The PDK used here is ASAP7 with modified .lib files: the timing, capacitance and power values were changed, while the .lef, .gds and wire RC files are unchanged. All results below are for the modified .lib, and differ from what the original PDK gives.

==> config.mk <==
export PLATFORM = asap7
export DESIGN_NAME = refill_mem_arbiter_flat
export DESIGN_NICKNAME = d
export VERILOG_FILES = /design/src/rtl/refill_mem_arbiter_pkg.sv /design/src/rtl/refill_mem_arbiter_if.sv /design/src/rtl/refill_mem_arbiter_rr_arb2.sv /design/src/rtl/refill_mem_arbiter.sv /design/src/flat_wrapper.sv
export SDC_FILE = /design/constraint.sdc
export NUM_CORES = 1
export LEC_CHECK = 0
export BC_NLDM_LIB_FILES = /design/modified/asap7sc7p5t_AO_RVT_FF_nldm_211120.lib /design/modified/asap7sc7p5t_INVBUF_RVT_FF_nldm_220122.lib /design/modified/asap7sc7p5t_OA_RVT_FF_nldm_211120.lib /design/modified/asap7sc7p5t_SIMPLE_RVT_FF_nldm_211120.lib /design/modified/asap7sc7p5t_SEQ_RVT_FF_nldm_220123.lib
export BUFFER_PORTS_ARGS = -buffer_cell BUFx2_ASAP7_75t_R
export CAP_MARGIN = 20
export CORE_MARGIN = 2
export CORE_UTILIZATION = 37
export CORNER = BC
export DETAILED_ROUTE_END_ITERATION = 10
export PLACE_DENSITY = 0.69
export SYNTH_ARGS = -nofsm -noshare
export SYNTH_HDL_FRONTEND = slang
export SYNTH_SLANG_ARGS = --single-unit
==> constraint.sdc <==
# times in ps, capacitances in fF
create_clock -name clk -period 180 [get_ports clk]
set_clock_uncertainty 15 [all_clocks]
set_input_delay 36 -clock clk [delete_from_list [all_inputs] [get_ports clk]]
set_output_delay 36 -clock clk [all_outputs]
set_load 2 [all_outputs]
==> src/rtl/refill_mem_arbiter_pkg.sv <==
// refill_arb_pkg
// Shared types and constants for the refill memory arbiter.
//   state_t   : controller states (IDLE, REQ, XFER, DONE)
//   BEATS     : words per refill block
//   OFFSET_W  : width of the word offset within a block
//   REQ_I/D   : bit positions of the I-cache and D-cache requesters
package refill_arb_pkg;

  typedef enum logic [1:0] {
    IDLE = 2'd0,
    REQ  = 2'd1,
    XFER = 2'd2,
    DONE = 2'd3
  } state_t;

  localparam int BEATS    = 4;
  localparam int OFFSET_W = 2;
  localparam int REQ_I    = 0;
  localparam int REQ_D    = 1;

endpackage

==> src/rtl/refill_mem_arbiter_if.sv <==
// refill_mem_arbiter_if
// Bundles the requester, memory and fill-port signals of the refill arbiter.
//   req/addr0/addr1          : refill requests and miss addresses from the caches
//   gnt/done                 : one-hot grant and completion pulse back to the caches
//   mem_rd/mem_addr          : read strobe and block-aligned address to memory
//   mem_ready/mem_block      : memory response pulse and full block data
//   fill_we/fill_offset/data : per-beat line write into the granted cache
// Modports:
//   slave  : the arbiter
//   master : the environment (caches plus memory model)
interface refill_mem_arbiter_if #(
  parameter int ADDR_W = 32,
  parameter int WORD_W = 32
);
  import refill_arb_pkg::*;

  logic [1:0]              req;
  logic [ADDR_W-1:0]       addr0;
  logic [ADDR_W-1:0]       addr1;
  logic [1:0]              gnt;
  logic                    mem_rd;
  logic [ADDR_W-1:0]       mem_addr;
  logic                    mem_ready;
  logic [WORD_W*BEATS-1:0] mem_block;
  logic [1:0]              fill_we;
  logic [OFFSET_W-1:0]     fill_offset;
  logic [WORD_W-1:0]       fill_data;
  logic [1:0]              done;

  modport slave (
    input  req, addr0, addr1, mem_ready, mem_block,
    output gnt, mem_rd, mem_addr, fill_we, fill_offset, fill_data, done
  );

  modport master (
    output req, addr0, addr1, mem_ready, mem_block,
    input  gnt, mem_rd, mem_addr, fill_we, fill_offset, fill_data, done
  );

endinterface

==> src/rtl/refill_mem_arbiter_rr_arb2.sv <==
// rr_arb2
// Combinational two-way round-robin picker.
//   req  : request vector, bit REQ_I = I-cache, bit REQ_D = D-cache
//   last : index of the requester served most recently (1 = D-cache)
//   pick : one-hot selection, zero when nothing is requested
module rr_arb2
  import refill_arb_pkg::*;
(
  input  logic [1:0] req,
  input  logic       last,
  output logic [1:0] pick
);

  // A lone requester always wins; on a tie the one not served last wins.
  always_comb begin
    pick = req;
    if (req[REQ_I] && req[REQ_D]) begin
      pick = '0;
      if (last) begin
        pick[REQ_I] = 1'b1;
      end else begin
        pick[REQ_D] = 1'b1;
      end
    end
  end

endmodule

==> src/rtl/refill_mem_arbiter.sv <==
// refill_mem_arbiter
// Shares the main-memory read port between the I-cache and D-cache refill
// paths. One requester is granted at a time (round-robin on ties), the memory
// read handshake is run, and the returned 4-word block is streamed back to the
// winning cache one word per cycle with its word offset.
//   clk : clock, rising edge
//   rst : asynchronous, active-low reset
//   bus : refill_mem_arbiter_if.slave, all request, memory and fill signals
// Every output is decoded from registered state, so there is no
// combinational path from any input to any output.
module refill_mem_arbiter
  import refill_arb_pkg::*;
#(
  parameter int ADDR_W = 32,
  parameter int WORD_W = 32
) (
  input  logic                clk,
  input  logic                rst,
  refill_mem_arbiter_if.slave bus
);

  localparam logic [OFFSET_W-1:0] LAST_BEAT = OFFSET_W'(BEATS - 1);

  state_t              state;
  state_t              state_next;
  logic [OFFSET_W-1:0] cnt_q;
  logic [1:0]          gnt_q;
  logic                last_q;
  logic [ADDR_W-1:0]   addr_q;
  logic [WORD_W-1:0]   block_buf [BEATS];
  logic [1:0]          pick;
  logic [ADDR_W-1:0]   addr_sel;

  rr_arb2 u_rr_arb2 (
    .req  (bus.req),
    .last (last_q),
    .pick (pick)
  );

  // The picker output is one-hot, so bit REQ_D alone chooses the address.
  assign addr_sel = pick[REQ_D] ? bus.addr1 : bus.addr0;

  always_ff @(posedge clk or negedge rst) begin
    if (!rst) begin
      state <= IDLE;
    end else begin
      state <= state_next;
    end
  end

  // Next-state logic plus Moore output decode from registered values only.
  always_comb begin
    state_next      = state;
    bus.gnt         = gnt_q;
    bus.mem_rd      = 1'b0;
    bus.mem_addr    = '0;
    bus.fill_we     = '0;
    bus.fill_offset = '0;
    bus.fill_data   = '0;
    bus.done        = '0;

    case (state)
      IDLE: begin
        if (pick != 2'b00) begin
          state_next = REQ;
        end
      end
      REQ: begin
        bus.mem_rd   = 1'b1;
        bus.mem_addr = addr_q;
        if (bus.mem_ready) begin
          state_next = XFER;
        end
      end
      XFER: begin
        bus.fill_we     = gnt_q;
        bus.fill_offset = cnt_q;
        bus.fill_data   = block_buf[cnt_q];
        if (cnt_q == LAST_BEAT) begin
          state_next = DONE;
        end
      end
      DONE: begin
        bus.done   = gnt_q;
        state_next = IDLE;
      end
      default: begin
        state_next = IDLE;
      end
    endcase
  end

  // Grant, aligned address, beat counter, last-served pointer and block buffer.
  // The address is aligned when it is latched, since the requester may drop
  // req (and stop holding its address) while the read is outstanding.
  always_ff @(posedge clk or negedge rst) begin
    if (!rst) begin
      cnt_q  <= '0;
      gnt_q  <= '0;
      last_q <= 1'b1;
      addr_q <= '0;
      for (int i = 0; i < BEATS; i++) begin
        block_buf[i] <= '0;
      end
    end else begin
      case (state)
        IDLE: begin
          cnt_q <= '0;
          if (pick != 2'b00) begin
            gnt_q  <= pick;
            addr_q <= addr_sel & ~ADDR_W'(3);
          end
        end
        REQ: begin
          if (bus.mem_ready) begin
            for (int i = 0; i < BEATS; i++) begin
              block_buf[i] <= bus.mem_block[i*WORD_W +: WORD_W];
            end
          end
        end
        XFER: begin
          cnt_q <= cnt_q + 1'b1;
          if (cnt_q == LAST_BEAT) begin
            last_q <= gnt_q[REQ_D];
          end
        end
        DONE: begin
          gnt_q <= '0;
        end
        default: begin
          gnt_q <= '0;
        end
      endcase
    end
  end

endmodule

==> src/flat_wrapper.sv <==
// flat-port wrapper written by rule: the top's interface ports become plain ports
module refill_mem_arbiter_flat import refill_arb_pkg::*;
#(
  parameter int ADDR_W = 32,
  parameter int WORD_W = 32
)
  (clk, rst, bus_req, bus_addr0, bus_addr1, bus_mem_ready, bus_mem_block, bus_gnt, bus_mem_rd, bus_mem_addr, bus_fill_we, bus_fill_offset, bus_fill_data, bus_done);
  refill_mem_arbiter_if #(.ADDR_W(ADDR_W), .WORD_W(WORD_W)) bus_i ();
  input  logic clk;
  input  logic rst;
  input wire logic [$bits(bus_i.req)-1:0] bus_req;
  input wire logic [$bits(bus_i.addr0)-1:0] bus_addr0;
  input wire logic [$bits(bus_i.addr1)-1:0] bus_addr1;
  input wire logic [$bits(bus_i.mem_ready)-1:0] bus_mem_ready;
  input wire logic [$bits(bus_i.mem_block)-1:0] bus_mem_block;
  output wire logic [$bits(bus_i.gnt)-1:0] bus_gnt;
  output wire logic [$bits(bus_i.mem_rd)-1:0] bus_mem_rd;
  output wire logic [$bits(bus_i.mem_addr)-1:0] bus_mem_addr;
  output wire logic [$bits(bus_i.fill_we)-1:0] bus_fill_we;
  output wire logic [$bits(bus_i.fill_offset)-1:0] bus_fill_offset;
  output wire logic [$bits(bus_i.fill_data)-1:0] bus_fill_data;
  output wire logic [$bits(bus_i.done)-1:0] bus_done;
  assign bus_i.req = bus_req;
  assign bus_i.addr0 = bus_addr0;
  assign bus_i.addr1 = bus_addr1;
  assign bus_i.mem_ready = bus_mem_ready;
  assign bus_i.mem_block = bus_mem_block;
  assign bus_gnt = bus_i.gnt;
  assign bus_mem_rd = bus_i.mem_rd;
  assign bus_mem_addr = bus_i.mem_addr;
  assign bus_fill_we = bus_i.fill_we;
  assign bus_fill_offset = bus_i.fill_offset;
  assign bus_fill_data = bus_i.fill_data;
  assign bus_done = bus_i.done;
  refill_mem_arbiter #(.ADDR_W(ADDR_W), .WORD_W(WORD_W)) u_core (.clk(clk), .rst(rst), .bus(bus_i));
endmodule
==> asap7_excerpts/config.mk <==
# Excerpt of asap7/config.mk
# A value set with ?= is a default, which the design's own settings replace.
export DONT_USE_CELLS          = *x1p*_ASAP7* *xp*_ASAP7*
export DONT_USE_CELLS          += SDF* ICG*
export PLACE_DENSITY ?= 0.60
export MIN_ROUTING_LAYER       ?= M2
export MIN_CLK_ROUTING_LAYER   ?= M4
export MAX_ROUTING_LAYER       ?= M7
==> asap7_excerpts/tech.lef <==
# Excerpt of asap7/lef/asap7_tech_1x_201209.lef
LAYER M2
  TYPE ROUTING ;
  DIRECTION HORIZONTAL ;
  WIDTH 0.018 ;
  PITCH 0.045 0.036 ;
END M2
LAYER M3
  TYPE ROUTING ;
  DIRECTION VERTICAL ;
  PITCH 0.036 ;
  WIDTH 0.018 ;
END M3
LAYER M4
  TYPE ROUTING ;
  DIRECTION HORIZONTAL ;
  PITCH 0.048 ;
  WIDTH 0.024 ;
END M4
LAYER M5
  TYPE ROUTING ;
  DIRECTION VERTICAL ;
  PITCH 0.048 ;
  WIDTH 0.024 ;
END M5
LAYER M6
  TYPE ROUTING ;
  DIRECTION HORIZONTAL ;
  PITCH 0.064 ;
  WIDTH 0.032 ;
END M6
LAYER M7
  TYPE ROUTING ;
  DIRECTION VERTICAL ;
  PITCH 0.064 ;
  WIDTH 0.032 ;
  TYPE ROUTING ;
  DIRECTION VERTICAL ;
END M7
# Excerpt of asap7/lef/asap7sc7p5t_28_R_1x_220121a.lef
SITE asap7sc7p5t
  CLASS CORE ;
  SIZE 0.054 BY 0.270 ;
END asap7sc7p5t
==> asap7_excerpts/setRC.tcl <==
# Excerpt of asap7/setRC.tcl
# Resistance in kohm and capacitance in fF, per um of wire. Final timing uses extracted values instead.
set_layer_rc -layer M2 -resistance 4.62311E-02 -capacitance 1.84542E-01
set_layer_rc -layer M3 -resistance 3.63251E-02 -capacitance 1.53955E-01
set_layer_rc -layer M4 -resistance 2.03083E-02 -capacitance 1.89434E-01
set_layer_rc -layer M5 -resistance 1.93005E-02 -capacitance 1.71593E-01
set_layer_rc -layer M6 -resistance 1.18619E-02 -capacitance 1.76146E-01
set_layer_rc -layer M7 -resistance 1.25311E-02 -capacitance 1.47030E-01
set_wire_rc -signal -resistance 3.23151E-02 -capacitance 1.73323E-01
set_wire_rc -clock -resistance 5.13971E-02 -capacitance 1.44549E-01
==> asap7_excerpts/modified/cells.lib <==
/* modified .lib: these are not the original PDK's values */
/* An excerpt, not the whole library; the values are the modified ones that the flow read. It holds,
   for a selection of cell families, the type with the most total area after synthesis of the first
   run. It also covers part of the worst setup path after synthesis of the first run. Delay tables
   are given for some arcs of that path, cut to the rows and columns near its slews and loads. Where
   several tables fit an arc's edges, the slowest sets its delay; tables that set no delay on this
   path are left out. Further tables are examples, with their first few index points only. Units and
   nominal conditions, the same in each file, are given once. Everything else is left out. */
/* /design/modified/asap7sc7p5t_AO_RVT_FF_nldm_211120.lib (modified) */
library (asap7sc7p5t_AO_RVT_FF_nldm_211120) {
  delay_model : table_lookup;
  capacitive_load_unit (1,ff);
  leakage_power_unit : "1pW";
  time_unit : "1ps";
  voltage_unit : "1V";
  input_threshold_pct_fall : 50;
  input_threshold_pct_rise : 50;
  nom_voltage : 0.77;
  output_threshold_pct_fall : 50;
  output_threshold_pct_rise : 50;
  slew_lower_threshold_pct_fall : 10;
  slew_lower_threshold_pct_rise : 10;
  slew_upper_threshold_pct_fall : 90;
  slew_upper_threshold_pct_rise : 90;
  lu_table_template (delay_template_7x7_x1) {
    variable_1 : input_net_transition;
    variable_2 : total_output_net_capacitance;
  }
  cell (AO21x2_ASAP7_75t_R) {
    area : 0.10206;
    leakage_power () {
      value : 160.377;
    }
    pin (Y) {
      direction : output;
      function : "(A1 * A2) + (B)";
      timing () {
        related_pin : "A1";
        timing_sense : positive_unate;
        timing_type : combinational;
        cell_rise (delay_template_7x7_x1) {
          index_1 ("5, 10, 20");
          index_2 ("1.44, 2.88");
          values ( \
            "17.8272, 20.8392", \
            "18.9297, 21.9411", \
            "21.0053, 24.0109" \
          );
        }
      }
    }
    pin (A1) {
      direction : input;
      capacitance : 0.570064;
    }
    pin (A2) {
      direction : input;
      capacitance : 0.584713;
    }
    pin (B) {
      direction : input;
      capacitance : 0.584946;
    }
  }
}
/* /design/modified/asap7sc7p5t_INVBUF_RVT_FF_nldm_220122.lib (modified) */
library (asap7sc7p5t_INVBUF_RVT_FF_nldm_211120) {
  lu_table_template (delay_template_7x7_x1) {
    variable_1 : input_net_transition;
    variable_2 : total_output_net_capacitance;
  }
  cell (BUFx2_ASAP7_75t_R) {
    area : 0.0729;
    leakage_power () {
      value : 82.6297;
    }
    pin (Y) {
      direction : output;
      function : "A";
      timing () {
        related_pin : "A";
        timing_sense : positive_unate;
        timing_type : combinational;
        cell_rise (delay_template_7x7_x1) {
          index_1 ("10, 20");
          index_2 ("2.88, 5.76, 11.52");
          values ( \
            "15.1805, 18.9148, 25.9751", \
            "17.6542, 21.379, 28.4383" \
          );
        }
      }
    }
    pin (A) {
      direction : input;
      capacitance : 0.478945;
    }
  }
  cell (INVx1_ASAP7_75t_R) {
    area : 0.04374;
    leakage_power () {
      value : 47.6197;
    }
    pin (Y) {
      direction : output;
      function : "!A";
      timing () {
        related_pin : "A";
        timing_sense : negative_unate;
        timing_type : combinational;
        cell_rise (delay_template_7x7_x1) {
          index_1 ("5, 10, 20");
          index_2 ("0.72, 1.44, 2.88");
          values ( \
            "4.99362, 6.89237, 10.6104", \
            "6.41468, 8.50924, 12.2106", \
            "8.42575, 11.208, 15.5921" \
          );
        }
      }
    }
    pin (A) {
      direction : input;
      capacitance : 0.765762;
    }
  }
}
/* /design/modified/asap7sc7p5t_OA_RVT_FF_nldm_211120.lib (modified) */
library (asap7sc7p5t_OA_RVT_FF_nldm_211120) {
  lu_table_template (delay_template_7x7_x1) {
    variable_1 : input_net_transition;
    variable_2 : total_output_net_capacitance;
  }
  power_lut_template (power_template_7x7_x1) {
    variable_1 : input_transition_time;
    variable_2 : total_output_net_capacitance;
  }
  cell (OA211x2_ASAP7_75t_R) {
    area : 0.11664;
    pin (Y) {
      direction : output;
      function : "(A1 * B * C) + (A2 * B * C)";
      timing () {
        related_pin : "B";
        timing_sense : positive_unate;
        timing_type : combinational;
        when : "(A1 * A2 * C)";
        cell_fall (delay_template_7x7_x1) {
          index_1 ("5, 10, 20");
          index_2 ("1.44, 2.88");
          values ( \
            "19.4339, 21.6218", \
            "20.6374, 22.8229", \
            "23.0145, 25.203" \
          );
        }
      }
    }
    pin (A1) {
      direction : input;
      capacitance : 0.557401;
    }
    pin (A2) {
      direction : input;
      capacitance : 0.587532;
    }
    pin (B) {
      direction : input;
      capacitance : 0.450128;
    }
    pin (C) {
      direction : input;
      capacitance : 0.460679;
    }
  }
  cell (OA21x2_ASAP7_75t_R) {
    area : 0.10206;
    leakage_power () {
      value : 136.152;
    }
    pin (Y) {
      direction : output;
      function : "(A1 * B) + (A2 * B)";
      timing () {
        related_pin : "A1";
        timing_sense : positive_unate;
        timing_type : combinational;
        cell_fall (delay_template_7x7_x1) {
          index_1 ("5, 10, 20");
          index_2 ("1.44, 2.88");
          values ( \
            "12.9115, 14.8005", \
            "13.7223, 15.6074", \
            "15.3936, 17.2729" \
          );
        }
      }
      internal_power () {
        related_pin : "B";
        when : "(!A1 * A2)";
        rise_power (power_template_7x7_x1) {
          index_1 ("5, 10");
          index_2 ("1.44, 2.88");
          values ( \
            "0.26532, 0.277598", \
            "0.25811, 0.269574" \
          );
        }
      }
    }
    pin (A1) {
      direction : input;
      capacitance : 0.636908;
    }
    pin (A2) {
      direction : input;
      capacitance : 0.667945;
    }
    pin (B) {
      direction : input;
      capacitance : 0.655411;
    }
  }
}
/* /design/modified/asap7sc7p5t_SIMPLE_RVT_FF_nldm_211120.lib (modified) */
library (asap7sc7p5t_SIMPLE_RVT_FF_nldm_250407) {
  lu_table_template (delay_template_7x7) {
    variable_1 : input_net_transition;
    variable_2 : total_output_net_capacitance;
  }
  power_lut_template (power_template_7x7) {
    variable_1 : input_transition_time;
    variable_2 : total_output_net_capacitance;
  }
  cell (AND2x2_ASAP7_75t_R) {
    area : 0.08748;
    cell_leakage_power : 65.8004;
    leakage_power () {
      value : 65.8004;
    }
    pin (Y) {
      direction : output;
      function : "(A * B)";
      timing () {
        related_pin : "A";
        timing_sense : positive_unate;
        timing_type : combinational;
        cell_rise (delay_template_7x7) {
          index_1 ("5, 10, 20");
          index_2 ("1.44, 2.88, 5.76");
          values ( \
            "13.487, 15.7964, 19.7801", \
            "14.3872, 16.6944, 20.6729", \
            "15.9938, 18.3132, 22.3035" \
          );
        }
      }
    }
    pin (A) {
      direction : input;
      capacitance : 0.559872;
    }
    pin (B) {
      direction : input;
      capacitance : 0.571241;
    }
  }
  cell (NAND2x1_ASAP7_75t_R) {
    area : 0.08748;
    cell_leakage_power : 96.3901;
    leakage_power () {
      value : 96.3901;
    }
    pin (Y) {
      direction : output;
      function : "(!A) + (!B)";
      timing () {
        related_pin : "B";
        timing_sense : negative_unate;
        timing_type : combinational;
        cell_fall (delay_template_7x7) {
          index_1 ("10, 20, 40");
          index_2 ("0.72, 1.44");
          values ( \
            "5.90387, 7.64451", \
            "7.15015, 9.46074", \
            "8.56316, 11.664" \
          );
        }
      }
      internal_power () {
        related_pin : "B";
        rise_power (power_template_7x7) {
          index_1 ("5, 10, 20");
          index_2 ("0.72, 1.44");
          values ( \
            "0.31856, 0.348289", \
            "0.290546, 0.316339", \
            "0.280642, 0.296072" \
          );
        }
      }
    }
    pin (A) {
      direction : input;
      capacitance : 0.960292;
    }
    pin (B) {
      direction : input;
      capacitance : 0.961689;
    }
  }
  cell (NOR2x1_ASAP7_75t_R) {
    area : 0.08748;
    cell_leakage_power : 41.7443;
    leakage_power () {
      value : 41.7443;
    }
    pin (Y) {
      direction : output;
      function : "(!A * !B)";
      timing () {
        related_pin : "A";
        timing_sense : negative_unate;
        timing_type : combinational;
        cell_rise (delay_template_7x7) {
          index_1 ("5, 10, 20");
          index_2 ("0.72, 1.44");
          values ( \
            "7.07036, 9.03887", \
            "8.34035, 10.3717", \
            "9.97651, 12.3984" \
          );
        }
      }
    }
    pin (A) {
      direction : input;
      capacitance : 1.06765;
    }
    pin (B) {
      direction : input;
      capacitance : 1.08211;
    }
  }
  cell (OR3x1_ASAP7_75t_R) {
    area : 0.08748;
    cell_leakage_power : 78.6312;
    leakage_power () {
      value : 78.6312;
    }
    pin (Y) {
      direction : output;
      function : "(A) + (B) + (C)";
      timing () {
        related_pin : "A";
        timing_sense : positive_unate;
        timing_type : combinational;
        cell_rise (delay_template_7x7) {
          index_1 ("5, 10");
          index_2 ("0.72, 1.44");
          values ( \
            "9.88567, 11.9454", \
            "11.2783, 13.3406" \
          );
        }
      }
    }
    pin (A) {
      direction : input;
      capacitance : 0.758286;
    }
    pin (B) {
      direction : input;
      capacitance : 0.711297;
    }
    pin (C) {
      direction : input;
      capacitance : 0.749671;
    }
  }
  cell (TIEHIx1_ASAP7_75t_R) {
    area : 0.04374;
    cell_leakage_power : 0.951331;
    leakage_power () {
      value : 0.951331;
    }
    pin (H) {
      direction : output;
      function : "1";
    }
  }
}
/* /design/modified/asap7sc7p5t_SEQ_RVT_FF_nldm_220123.lib (modified) */
library (asap7sc7p5t_SEQ_RVT_FF_nldm_220123) {
  lu_table_template (delay_template_7x7) {
    variable_1 : input_net_transition;
    variable_2 : total_output_net_capacitance;
  }
  power_lut_template (passive_power_template_7x1) {
    variable_1 : input_transition_time;
  }
  cell (DFFASRHQNx1_ASAP7_75t_R) {
    area : 0.37908;
    leakage_power () {
      value : 249.779;
    }
    pin (QN) {
      direction : output;
      function : "IQN";
      timing () {
        related_pin : "CLK";
        timing_sense : non_unate;
        timing_type : rising_edge;
        cell_rise (delay_template_7x7) {
          index_1 ("5, 10");
          index_2 ("0.72, 1.44");
          values ( \
            "38.4217, 42.0948", \
            "39.9974, 43.681" \
          );
        }
      }
    }
    pin (CLK) {
      direction : input;
      capacitance : 0.578625;
      internal_power () {
        when : "(!D * !RESETN * !SETN * !QN)";
        rise_power (passive_power_template_7x1) {
          index_1 ("5, 10");
          values ( \
            "0.29436, 0.290101" \
          );
        }
      }
    }
    pin (D) {
      direction : input;
      capacitance : 0.716943;
    }
    pin (RESETN) {
      direction : input;
      capacitance : 0.923345;
    }
    pin (SETN) {
      direction : input;
      capacitance : 1.33913;
    }
    ff (IQN,IQNN) {
      clear : "!SETN";
      clocked_on : "CLK";
      next_state : "!D";
      preset : "!RESETN";
    }
  }
}
(results with the modified .lib)
# ---- The excerpt's cells in the synthesized netlist of the first run
# cell_type n area_um2
set synth_cells_by_type {}
lappend synth_cells_by_type {DFFASRHQNx1 165 62.548}
lappend synth_cells_by_type {NAND2x1 162 14.172}
lappend synth_cells_by_type {OA21x2 100 10.206}
lappend synth_cells_by_type {OA211x2 65 7.582}
lappend synth_cells_by_type {AO21x2 60 6.124}
lappend synth_cells_by_type {AND2x2 65 5.686}
lappend synth_cells_by_type {INVx1 72 3.149}
lappend synth_cells_by_type {BUFx2 43 3.135}
lappend synth_cells_by_type {NOR2x1 32 2.799}
lappend synth_cells_by_type {OR3x1 4 0.350}
lappend synth_cells_by_type {TIEHIx1 1 0.044}
lappend synth_cells_by_type {{types not in the excerpt (16)} 115 13.924}
lappend synth_cells_by_type {{all cells} 884 129.718}

# ---- Cell delays on the worst setup path before layout of the first run
# Ideal clock, no wire load.
dict set report synth_path_start {
  path_kind {flip-flop to output port}
  launch_clk_at_ps 0.0
}
# cell_type pins edges input_transition_ps load_fF arc_delay_ps out_arrival_ps
set synth_arcs {}
lappend synth_arcs {DFFASRHQNx1 {CLK -> QN} {rise -> rise} 0.0 0.48 35.6 35.6}
lappend synth_arcs {BUFx2 {A -> Y} {rise -> rise} 12.2 3.35 16.3 52.0}
lappend synth_arcs {BUFx2 {A -> Y} {rise -> rise} 11.9 5.59 19.2 71.1}
lappend synth_arcs {BUFx2 {A -> Y} {rise -> rise} 17.8 7.88 23.4 94.6}
lappend synth_arcs {NAND2x1 {B -> Y} {rise -> fall} 23.9 0.44 6.5 101.0}
lappend synth_arcs {OA211x2 {B -> Y} {fall -> fall} 8.3 0.64 19.0 120.1}
lappend synth_arcs {OA21x2 {A1 -> Y} {fall -> fall} 7.0 2.00 14.0 134.0}
dict set report synth_capture {
  arrival_time_ps 134.0
  t_required_ps 129.0
  path_slack_ps -5.0
}

(results with the modified .lib)
==> results of run 1 <==
-- placed cells by master (no fill, tap or decap), types with 60 or more instances in the layout --
cell type,instances
OA21x2,100
BUFx2,666
NAND2x1,90
TIEHIx1,165
BUFx6f,104
AO21x2,60
INVx1,69
DFFASRHQNx1,165
NAND2x2,72
OA211x2,65
-- worst max-delay path, cell delays in order (launching register included) --
cell	delay, ps
DFFASRHQNx1	48
BUFx6f	17
BUFx6f	16
NAND2x1	8
OA211x2	20
OA21x2	12
BUFx2	14
-- area by class of cell --
| class | count | area (um^2) | share of cell area [%] |
|---|---|---|---|
| Clock buffer | 18 | 3.601 | 1.581 |
| Inverter | 74 | 3.353 | 1.472 |
| Timing Repair Buffer | 878 | 80.64 | 35.40 |
| Tap cell | 136 | 3.966 | 1.741 |
| Multi-Input combinational cell | 572 | 64.90 | 28.49 |
| Sequential cell | 165 | 62.55 | 27.46 |
| Clock inverter | 14 | 1.473 | 0.6465 |
| Tie cell | 167 | 7.305 | 3.207 |
-- through the flow --
step	total power, mW	TNS (ps)	instance area (um^2)
after floorplan	5.871	0	137.0
after global placement	6.602	-195.3	161.4
after detailed placement	6.637	-238.7	161.4
after CTS	8.991	-6216	209.1
after global routing	9.905	-7717	227.8
final	9.637	-6641	227.8
-- timing repair --
item,CTS,global route
setup buffers,43,20
resized for setup,283,157
pin swaps,36,36
gates cloned,32,5
hold endpoints to repair,291,111
hold buffers,311,152
endpoints found under the setup margin,208,232
-- power breakdown --
part | switching, mW | leakage [nW] | internal [mW]
logic | 2.44 | 125 | 3.38
clock network | 0.639 | 4.65 | 0.495
registers | 0.581 | 25.7 | 2.10
-- how the worst max path moves through the flow --
| stage | cells after the start | from | to |
|---|---|---|---|
| final | 6 | u_core.cnt_q[0]$_DFFE_PN0P_ | bus_fill_data[26] |
| after CTS | 6 | u_core.cnt_q[0]$_DFFE_PN0P_ | bus_fill_data[24] |
| after global routing | 6 | u_core.cnt_q[0]$_DFFE_PN0P_ | bus_fill_data[25] |
| after floorplan | 6 | u_core.cnt_q[0]$_DFFE_PN0P_ | bus_fill_data[28] |
| after detailed placement | 5 | u_core.state[0]$_DFFE_PN0P_ | bus_fill_data[20] |
| after global placement | 6 | u_core.cnt_q[0]$_DFFE_PN0P_ | bus_fill_data[6] |
-- metal layers --
metal | GRT usage (%) | vias to the layer above | share of wire (%)
M6 | 0 | 0 | 0
M1 | - | 4739 | -
M4 | 4.378 | 184 | 13
M5 | 2.534 | 2 | 4.6
M7 | 0 | - | 0
M2 | 21.09 | 6998 | 32
M3 | 19.91 | 1103 | 50
-- cells by family after synthesis --
kind of cell | synth area share [%]
compound gates | 25.45
simple gates | 18.35
flops | 48.22
buf+inv | 7.913
other cells | 0.06744
-- sequential cells by signal, summed over array words and instances (netlist names) --
register and flops:
u_core.cnt_q 2, u_core.bus.gnt 2, u_core.addr_q 30, u_core.block_buf 128, u_core.last_q 1, u_core.state 2
==> impl_results.md, run 1 <==
* Required @ worst endpoint at roughly 130 ps
* Largest net degree at the start of global routing at 36
* CP Capture Type: output pin
* Avg WL per Cell at approximately 2.4 um
* H-tree Lvls at 4
* Root Buffer: BUFx4
* Peak Freq at ~4 GHz
* Ant diodes at 0
* Maxcap violations at 0
* Width of the die at between 20 and 25 um
* WL M4 at between 600 and 700 um
* Worst reg2reg endpoint: u_core.block_buf[39]$_DFFE_PN0P_
* Placeable Area at around 340 um^2
* GR Overflow Total at 0
* Most common cell in the synthesized netlist: DFFASRHQNx1
* Clk Latency, worst-skew pair at around 55 ps
* Synth top area share at 48.22%
* Leak Pwr at between 150 and 200 nW
* I/O pin count at 270
* WS Path Type: reg2out
* Post-Syn Area at approximately 130 um^2
* Post-synth top area cell: DFFASRHQNx1
* Rows at around 70
* Fin util at 66.59%
* Critical-path maximum fanout at 17
* FF-to-FF path depth at 7
* Worst r2r src: u_core.state[0]$_DFFE_PN0P_
* M3 routed WL at approximately 2400 um
* Slew HR at between 80% and 90%
* Routed vias at 13.03k
* GPL Wtd Cong at 0.5903
* Vias in the first global route at 11.41k
* Type of origin of the critical path: flop
* Tcrit/Tclk final at 136.8%
* Die Span Y at 22.72 um
* Fin crit period at 246.3 ps
* First drt pass iteration count at 4
* Final ANT Viol Nets at 0
* Run status: finished with violations
* Total Routing Usage GR at around a tenth
* Distinct cell type count after synthesis at 27
* Unrepaired setup endpoints after global routing: true
* Cts bufs inserted at 17
* Worst Hold Depth at 4
* Clk buf depth at 2
* Yosys reg bits at roughly 170
* Most used DFF post-synth: DFFASRHQNx1
* Initial drt markers at about 280
* CTS Sinks at roughly 170
* Filler cells at between 1k and 1.5k
* Worst-Margin Slew at approximately 63 ps
* Synthesis warning total at 1
* Async SR Flop Fraction at 100.0%
* Post-synth top cells: 165 x DFFASRHQNx1, 162 x NAND2x1, 100 x OA21x2
* Final Hold Fails at 0
* HPWL after DPL at around 2700 um
* Finished Layout Cells at between 2k and 2.5k
* Worst-path clk slew at 13 ps
* M2 WL at about 1500 um
* WP data arrival at 195 ps
* Initial Util at between 30 and 40%
* Area growth, synth to finish at 75.60%
* Pre-CTS WS at -5.261 ps
* Worst Hold Class: in2reg
* Synth top area cells: DFFASRHQNx1 48%, NAND2x1 11%, OA21x2 7.9%
* Final setup margin at -66.27 ps
* Remaining DRCs at 0
* Final setup viols at 230
* Die Area at a little over 500 um^2
* CTS tree: built
* Nets at 2,072
* # port buffers at about 260
* Min Hold Slack at between 2 and 3 ps
* First-pass GRT wire length at around 6400 um
* Final Slew Violations at 0
* Hold endpoint: u_core.block_buf[24]$_DFFE_PN0P_
* Worst VDD drop at approximately 0.014 V
* Mapped Cells at between 800 and 900
* PwrDens at 42,310 mW/mm^2
* Final wirelength at 4767 um
* Vias per cell at around 6.4
* Failing checks: setup timing
* Proportion of layout cells with a drive suffix above 1 at 69.39%
* Syn avg cell area at 0.1467 um^2
* Worst min-delay path startpoint: bus_mem_block[120]
* Placed cells at between 1k and 1.5k
* Register area share after synthesis at just under 50%
* R2R Setup Slk at -31 ps
No activity file was read; power rests on OpenSTA's default activity.
==> run 2: changes to the inputs <==
Settings changed: RECOVER_POWER set to 25.
(results with the modified .lib)
==> run 2 against run 1 <==
Wire length did not move; first-iteration DRC count did not move; the flow still finishes with violations (setup timing); final cell count unchanged; critical endpoint unchanged; sequential power about the same; worst hold slack about the same; flip-flop and latch count unchanged; combinational power is essentially flat; design area decreased by 0.12%; clock power about the same; die area unchanged; total power about the same.
==> impl_results.md, run 2 (synthesized netlist as in run 1, its figures left out) <==
* Cts bufs inserted at 17 (unchanged)
* Max reg flops at 128 (unchanged)
* PwrDens at 42,350 mW/mm^2 (about the same)
* M2 WL at 1548 um (unchanged)
* Pre-CTS WS at -5.261 ps (unchanged)
* WP data arrival at 195 ps (about the same)
* Most common cell after layout, fill and taps aside: BUFx2
* Final setup viols at 230 (unchanged)
* Total Routing Usage GR at 9.811% (unchanged)
* Most flops, register: u_core.block_buf
* First drt pass iteration count at 4 (unchanged)
* Final wirelength at 4767 um (unchanged)
* Multi-input combinational cell area at 64.90 um^2 (unchanged)
* Die Span Y at 22.72 um (unchanged)
* Final setup margin at -66.27 ps (unchanged)
* Clk buf depth at 2 (unchanged)
* CTS Sinks at 165 (unchanged)
* WS Path Type: reg2out
* Avg WL per Cell at 2.355 um (unchanged)
* CTS tree: built
* Type of origin of the critical path: flop
* Clk Latency, worst-skew pair at 55 ps (about the same)
* Routed vias at 13.03k (-0.0077%)
* Crit-path max cell delay at 48 ps (about the same)
* Worst Hold Depth at 4 (unchanged)
* Vias in the first global route at 11.41k (unchanged)
* Worst Hold Class: in2reg
* R2R Setup Slk at -31 ps (about the same)
* Worst reg2reg endpoint: u_core.block_buf[39]$_DFFE_PN0P_
* CP Capture Type: output pin
* Fin crit period at 246.3 ps (unchanged)
* Tcrit/Tclk final at 136.8% (unchanged)
* Crit path top cell by count: BUFx6f
* Hold endpoint: u_core.block_buf[24]$_DFFE_PN0P_
* Proportion of layout cells with a drive suffix above 1 at 69.39% (unchanged)
* Vias per cell at 6.435 (about the same)
* Initial drt markers at 284 (unchanged)
* Largest net degree at the start of global routing at 36 (unchanged)
* # port buffers at 263 (unchanged)
* Maxcap violations at 0 (unchanged)
* Top flop regs: u_core.block_buf (128), u_core.addr_q (30)
* Slowest CP cell: DFFASRHQNx1
* Slew HR at 59.87% (-21 points)
* GR Overflow Total at 0 (unchanged)
* First-pass GRT wire length at 6366 um (unchanged)
* HPWL after DPL at 2680 um (unchanged)
* Final ANT Viol Nets at 0 (unchanged)
* Remaining DRCs at 0 (unchanged)
* Worst-path clk slew at 13 ps (about the same)
* Final Hold Fails at 0 (unchanged)
* Root Buffer: BUFx4
* Required @ worst endpoint at 129 ps (about the same)
* Filler cells at 1,329 (+0.30%)
* Area growth, synth to finish at 75.40%
* M3 routed WL at 2393 um (about the same)
* Run status: finished with violations
* Seq. cell area at 62.55 um^2 (unchanged)
* Width of the die at 22.72 um (unchanged)
* FF-to-FF path depth at 7 (unchanged)
* Peak Freq at 4.061 GHz (unchanged)
* Ant diodes at 0 (unchanged)
* GPL Wtd Cong at 0.5903 (unchanged)
* Final Power at 9.635 mW (about the same)
* Post-placement cell area at 161.4 um^2 (unchanged)
* H-tree Lvls at 4 (unchanged)
* Worst VDD drop at 0.01374 V (about the same)
* Rows at 68 (unchanged)
* Worst r2r src: u_core.state[0]$_DFFE_PN0P_
* I/O pin count at 270 (unchanged)
* Leak Pwr at 155.3 nW (-0.20%)
* Nets at 2,072 (unchanged)
* Worst min-delay path startpoint: bus_mem_block[120]
* Failing checks: setup timing
* Critical-path maximum fanout at 17 (unchanged)
* Unrepaired setup endpoints after global routing: true
* Worst-path cell chain: BUFx6f, BUFx6f, NAND2x1, OA211x2, OA21x2, BUFx2
* Worst-Margin Slew at 128.4 ps (+65.77 ps)
* Min Hold Slack at 2.537 ps (+0.00002000 ps)
* Die Area at 516.4 um^2 (unchanged)
* WL M4 at 608 um (+0.16%)
* Final Slew Violations at 0 (unchanged)
* Most frequent cells in the layout: 672 x BUFx2, 165 x DFFASRHQNx1, 165 x TIEHIx1, 101 x BUFx6f, 100 x OA21x2
* Placeable Area at 342.0 um^2 (unchanged)
* Fin util at 66.52% (-0.077 points)
* Final Instance Area at 227.5 um^2 (-0.12%)
* Initial Util at 37.92% (unchanged)
==> run 2: cell count changes in the layout (fill, tap and decap cells not counted) <==
cell	previous run	this run
BUFx2	666	672
BUFx3	56	53
BUFx6f	104	101
==> run 2: worst max-delay path by stage <==
stage	start	endpoint	slack, ps	cells after the start
4_1_cts	u_core.cnt_q[0]$_DFFE_PN0P_	bus_fill_data[24]	-66	6
3_3_place_gp	u_core.cnt_q[0]$_DFFE_PN0P_	bus_fill_data[6]	-5	6
3_5_place_dp	u_core.state[0]$_DFFE_PN0P_	bus_fill_data[20]	-5	5
5_1_grt	u_core.cnt_q[0]$_DFFE_PN0P_	bus_fill_data[25]	-75	6
6_report	u_core.cnt_q[0]$_DFFE_PN0P_	bus_fill_data[26]	-66	6
2_1_floorplan	u_core.cnt_q[0]$_DFFE_PN0P_	bus_fill_data[28]	0.9	6
==> run 2: layout make-up <==
class,count,area share [%]
repair buffers,878,35.33
multi-input cells,572,28.52
flip-flops and latches,165,27.49
tie cells,167,3.211
well taps,136,1.743
clock buffers,18,1.583
inverters,74,1.474
clock inverters,14,0.6472
==> run 2: repair_timing <==
item,in CTS,in global routing
gates cloned,32,5
pin swaps,36,36
setup buffers,43,20
hold endpoints to repair,291,111
hold buffers,311,152
resized for setup,283,157
setup endpoints to repair,208,232
==> run 2: stage by stage <==
stage	TNS, ps	instances
after floorplan	0	1049
after global placement	-195.3	1445
after detailed placement	-238.7	1445
after CTS	-6216	1861
after global routing	-7717	2024
final	-6641	2024
==> run 2: worst max-delay path, delay by kind of cell, from the launching register on <==
family | cells | cell delay (ps)
buffers and inverters | 3 | 48
and+or+nand+nor | 1 | 8
AOI/OAI and AO/OA | 2 | 32
DFF | 1 | 48
==> run 2: metal layers <==
layer | global-route usage, % | share of wire (%)
M7 | 0 | 0
M4 | 4.378 | 13
M6 | 0 | 0
M3 | 19.91 | 50
M5 | 2.534 | 4.6
M2 | 21.09 | 32
==> run 2: power by group <==
part | internal, mW | switching, mW | total, mW
Sequential | 2.10 | 0.581 | 2.68
Combinational | 3.38 | 2.44 | 5.82
Clock | 0.495 | 0.639 | 1.13
==> run 3: changes to the inputs <==
Settings changed: TNS_END_PERCENT set to 30.
(results with the modified .lib)
==> run 3 against run 2 <==
The run still ends with setup timing unresolved; wire length fell by 11%; core utilization shrank 5.3 points; register-to-register slack got worse by 2 ps; via count down 4.1%; global-route usage down 1.0 points; die area did not move; flip-flop and latch count is the same.
==> impl_results.md, run 3 (synthesized netlist as in run 1, its figures left out) <==
* Most common cell after layout, fill and taps aside: BUFx2
* Clk buf depth at 2 (unchanged)
* WS Path Type: reg2out
* # port buffers at 263 (unchanged)
* H-tree Lvls at 4 (unchanged)
* Unrepaired setup endpoints after global routing: true
* Final setup viols at 231 (+0.43%)
* Tcrit/Tclk final at 136.5% (-0.28 points)
* Internal power at 5.348 mW (-10%)
* Worst-path clk slew at 13 ps (about the same)
* Final Slew Violations at 0 (unchanged)
* Worst VDD drop at 0.01247 V (-9.3%)
* Slowest CP cell: DFFASRHQNx1
* Peak Freq at 4.069 GHz (+0.20%)
* WP data arrival at 195 ps (about the same)
* FF-to-FF path depth at 6 (-1)
* Type of origin of the critical path: flop
* Worst r2r src: u_core.state[0]$_DFFE_PN0P_
* Final Power at 8.625 mW (-10%)
* Proportion of layout cells with a drive suffix above 1 at 64.66% (-4.7 points)
* Initial Util at 37.92% (unchanged)
* Critical-path maximum fanout at 17 (unchanged)
* First-pass GRT wire length at 5796 um (-9.0%)
* Placeable Area at 342.0 um^2 (unchanged)
* Remaining DRCs at 0 (unchanged)
* Logic gate share of total power at 57.0% (-3.4 points)
* First drt pass iteration count at 4 (unchanged)
* Worst-Margin Slew at 102.3 ps (-26.09 ps)
* I/O pin count at 270 (unchanged)
* Clk Latency, worst-skew pair at 55 ps (about the same)
* Switch Pwr at 3.277 mW (-10%)
* Slew HR at 68.02% (+8.2 points)
* Vias in the first global route at 10.71k (-6.2%)
* Run status: finished with violations
* Final setup margin at -65.77 ps (+0.4965 ps)
* CTS Sinks at 165 (unchanged)
* Failing checks: setup timing
* Largest net degree at the start of global routing at 36 (unchanged)
* Ant diodes at 0 (unchanged)
* Switching power share of the total at 37.99% (about the same)
* GPL Wtd Cong at 0.5903 (unchanged)
* Top flop regs: u_core.block_buf (128), u_core.addr_q (30)
* Sequential share of power at 29.9% (+2.1 points)
* Setup crit end: bus_fill_data[24]
* Vias per cell at 6.368 (-1.1%)
* Initial drt markers at 311 (+9.5%)
* Width of the die at 22.72 um (unchanged)
* Most frequent cells in the layout: 682 x BUFx2, 165 x DFFASRHQNx1, 165 x TIEHIx1, 158 x NAND2x1, 100 x OA21x2
* CP startpoint: u_core.cnt_q[0]$_DFFE_PN0P_
* Cell count along the critical path at 6 (unchanged)
* Nets at 2,009 (-3.0%)
* Worst-path cell chain: BUFx6f, BUFx6f, NAND2x1, OA211x2, OA21x2, BUFx2
* Die Area at 516.4 um^2 (unchanged)
* Final wirelength at 4252 um (-11%)
* CP Capture Type: output pin
* Total Routing Usage GR at 8.805% (-1.0 points)
* Area growth, synth to finish at 61.46%
* Worst Hold Class: in2reg
* Worst reg2reg endpoint: u_core.block_buf[38]$_DFFE_PN0P_
* GR Overflow Total at 0 (unchanged)
* Required @ worst endpoint at 129 ps (about the same)
* Max reg flops at 128 (unchanged)
* Root Buffer: BUFx4
* Leak Pwr at 129.4 nW (-17%)
* Cts bufs inserted at 17 (unchanged)
* R2R Setup Slk at -33 ps (-2 ps)
* Avg WL per Cell at 2.168 um (-7.9%)
* Crit path top cell by count: BUFx6f
* Die Span Y at 22.72 um (unchanged)
* Final Hold Fails at 0 (unchanged)
* Fin crit period at 245.8 ps (-0.4965 ps)
* CTS tree: built
* Maxcap violations at 0 (unchanged)
* PwrDens at 41,180 mW/mm^2 (-2.8%)
* Filler cells at 1,455 (+9.5%)
* Crit-path max cell delay at 48 ps (about the same)
* Clock share of power at 13.1% (+1.3 points)
* CP bufs+invs at 3 (unchanged)
* Largest delay share family, worst path: flip-flops
* Routed vias at 12.49k (-4.1%)
* Placed cells at 1,445 (unchanged)
* Finished Layout Cells at 1,961 (-3.1%)
* HPWL after DPL at 2680 um (unchanged)
* Most flops, register: u_core.block_buf
* Rows at 68 (unchanged)
* Final ANT Viol Nets at 0 (unchanged)
run 3: cell types whose count changed in the layout (fill, tap and decap cells not counted), sizes merged:
cell / delta
BUF: -60
OR3: -3
run 3: how the worst min path moves through the flow:
| stage | start | endpoint | slack, ps | depth (start not counted) |
|---|---|---|---|---|
| after floorplan | rst | u_core.last_q$_DFFE_PN1P_ | -6 | 0 |
| after global placement | rst | u_core.block_buf[21]$_DFFE_PN0P_ | 24 | 1 |
| after detailed placement | rst | u_core.block_buf[21]$_DFFE_PN0P_ | 23 | 1 |
| after CTS | bus_addr1[23] | u_core.addr_q[23]$_DFFE_PN0P_ | -20 | 3 |
| after global routing | bus_mem_block[120] | u_core.block_buf[24]$_DFFE_PN0P_ | -0.3 | 4 |
| final | bus_mem_block[120] | u_core.block_buf[24]$_DFFE_PN0P_ | 3 | 4 |
run 3: through the flow:
step	utilization, %	instance area [um^2]	setup WS [ps]	TNS [ps]	hold slack [ps]
after floorplan	-	137.0	0.8818	0	-5.823
after global placement	47.20	161.4	-4.809	-195.3	23.52
after detailed placement	47.20	161.4	-5.261	-238.7	23.29
after CTS	56.41	192.9	-66.38	-4987	-20.31
after global routing	61.23	209.4	-73.22	-8057	-0.3367
final	61.23	209.4	-65.77	-6890	2.920
run 3: repair_timing:
action	4_1_cts	5_1_grt
setup endpoints to repair	208	231
endpoints found under the hold margin	292	117
setup buffers	9	8
pin swaps	5	13
hold buffers	299	164
cloned	3	1
resized for setup	97	80
run 3: worst register-to-register path, stage by stage (launching register included):
cell	delay [ps]
DFFASRHQNx1	51
BUFx3	18
BUFx3	11
OR3x4	42
BUFx6f	26
NAND2x1	22
OA21x2	13
run 3: power groups by stage:
stage | registers [mW] | clock network (mW) | logic [mW]
global route | 2.61 | 1.18 | 5.11
CTS | 2.54 | 1.14 | 4.51
global placement | 2.54 | 0 | 4.06
floorplan | 2.51 | 0 | 3.36
finish | 2.58 | 1.13 | 4.91
detailed placement | 2.55 | 0 | 4.08
run 3: metal layers:
metal	global-route usage (%)	wire length [um]	up-vias
M7	0	0	-
M6	0	0	0
M5	2.472	186	0
M4	3.902	560	158
M3	17.35	2071	1019
M2	19.40	1434	6703
M1	-	-	4607
run 3: cell type report:
| type | instances | area, um^2 | share of cell area (%) |
|---|---|---|---|
| Sequential cell | 165 | 62.55 | 29.86 |
| Clock inverter | 14 | 1.473 | 0.7031 |
| Multi-Input combinational cell | 569 | 59.11 | 28.22 |
| Clock buffer | 18 | 3.601 | 1.719 |
| Tie cell | 167 | 7.305 | 3.488 |
| Timing Repair Buffer | 818 | 68.10 | 32.52 |
| Tap cell | 136 | 3.966 | 1.893 |
| Inverter | 74 | 3.339 | 1.594 |
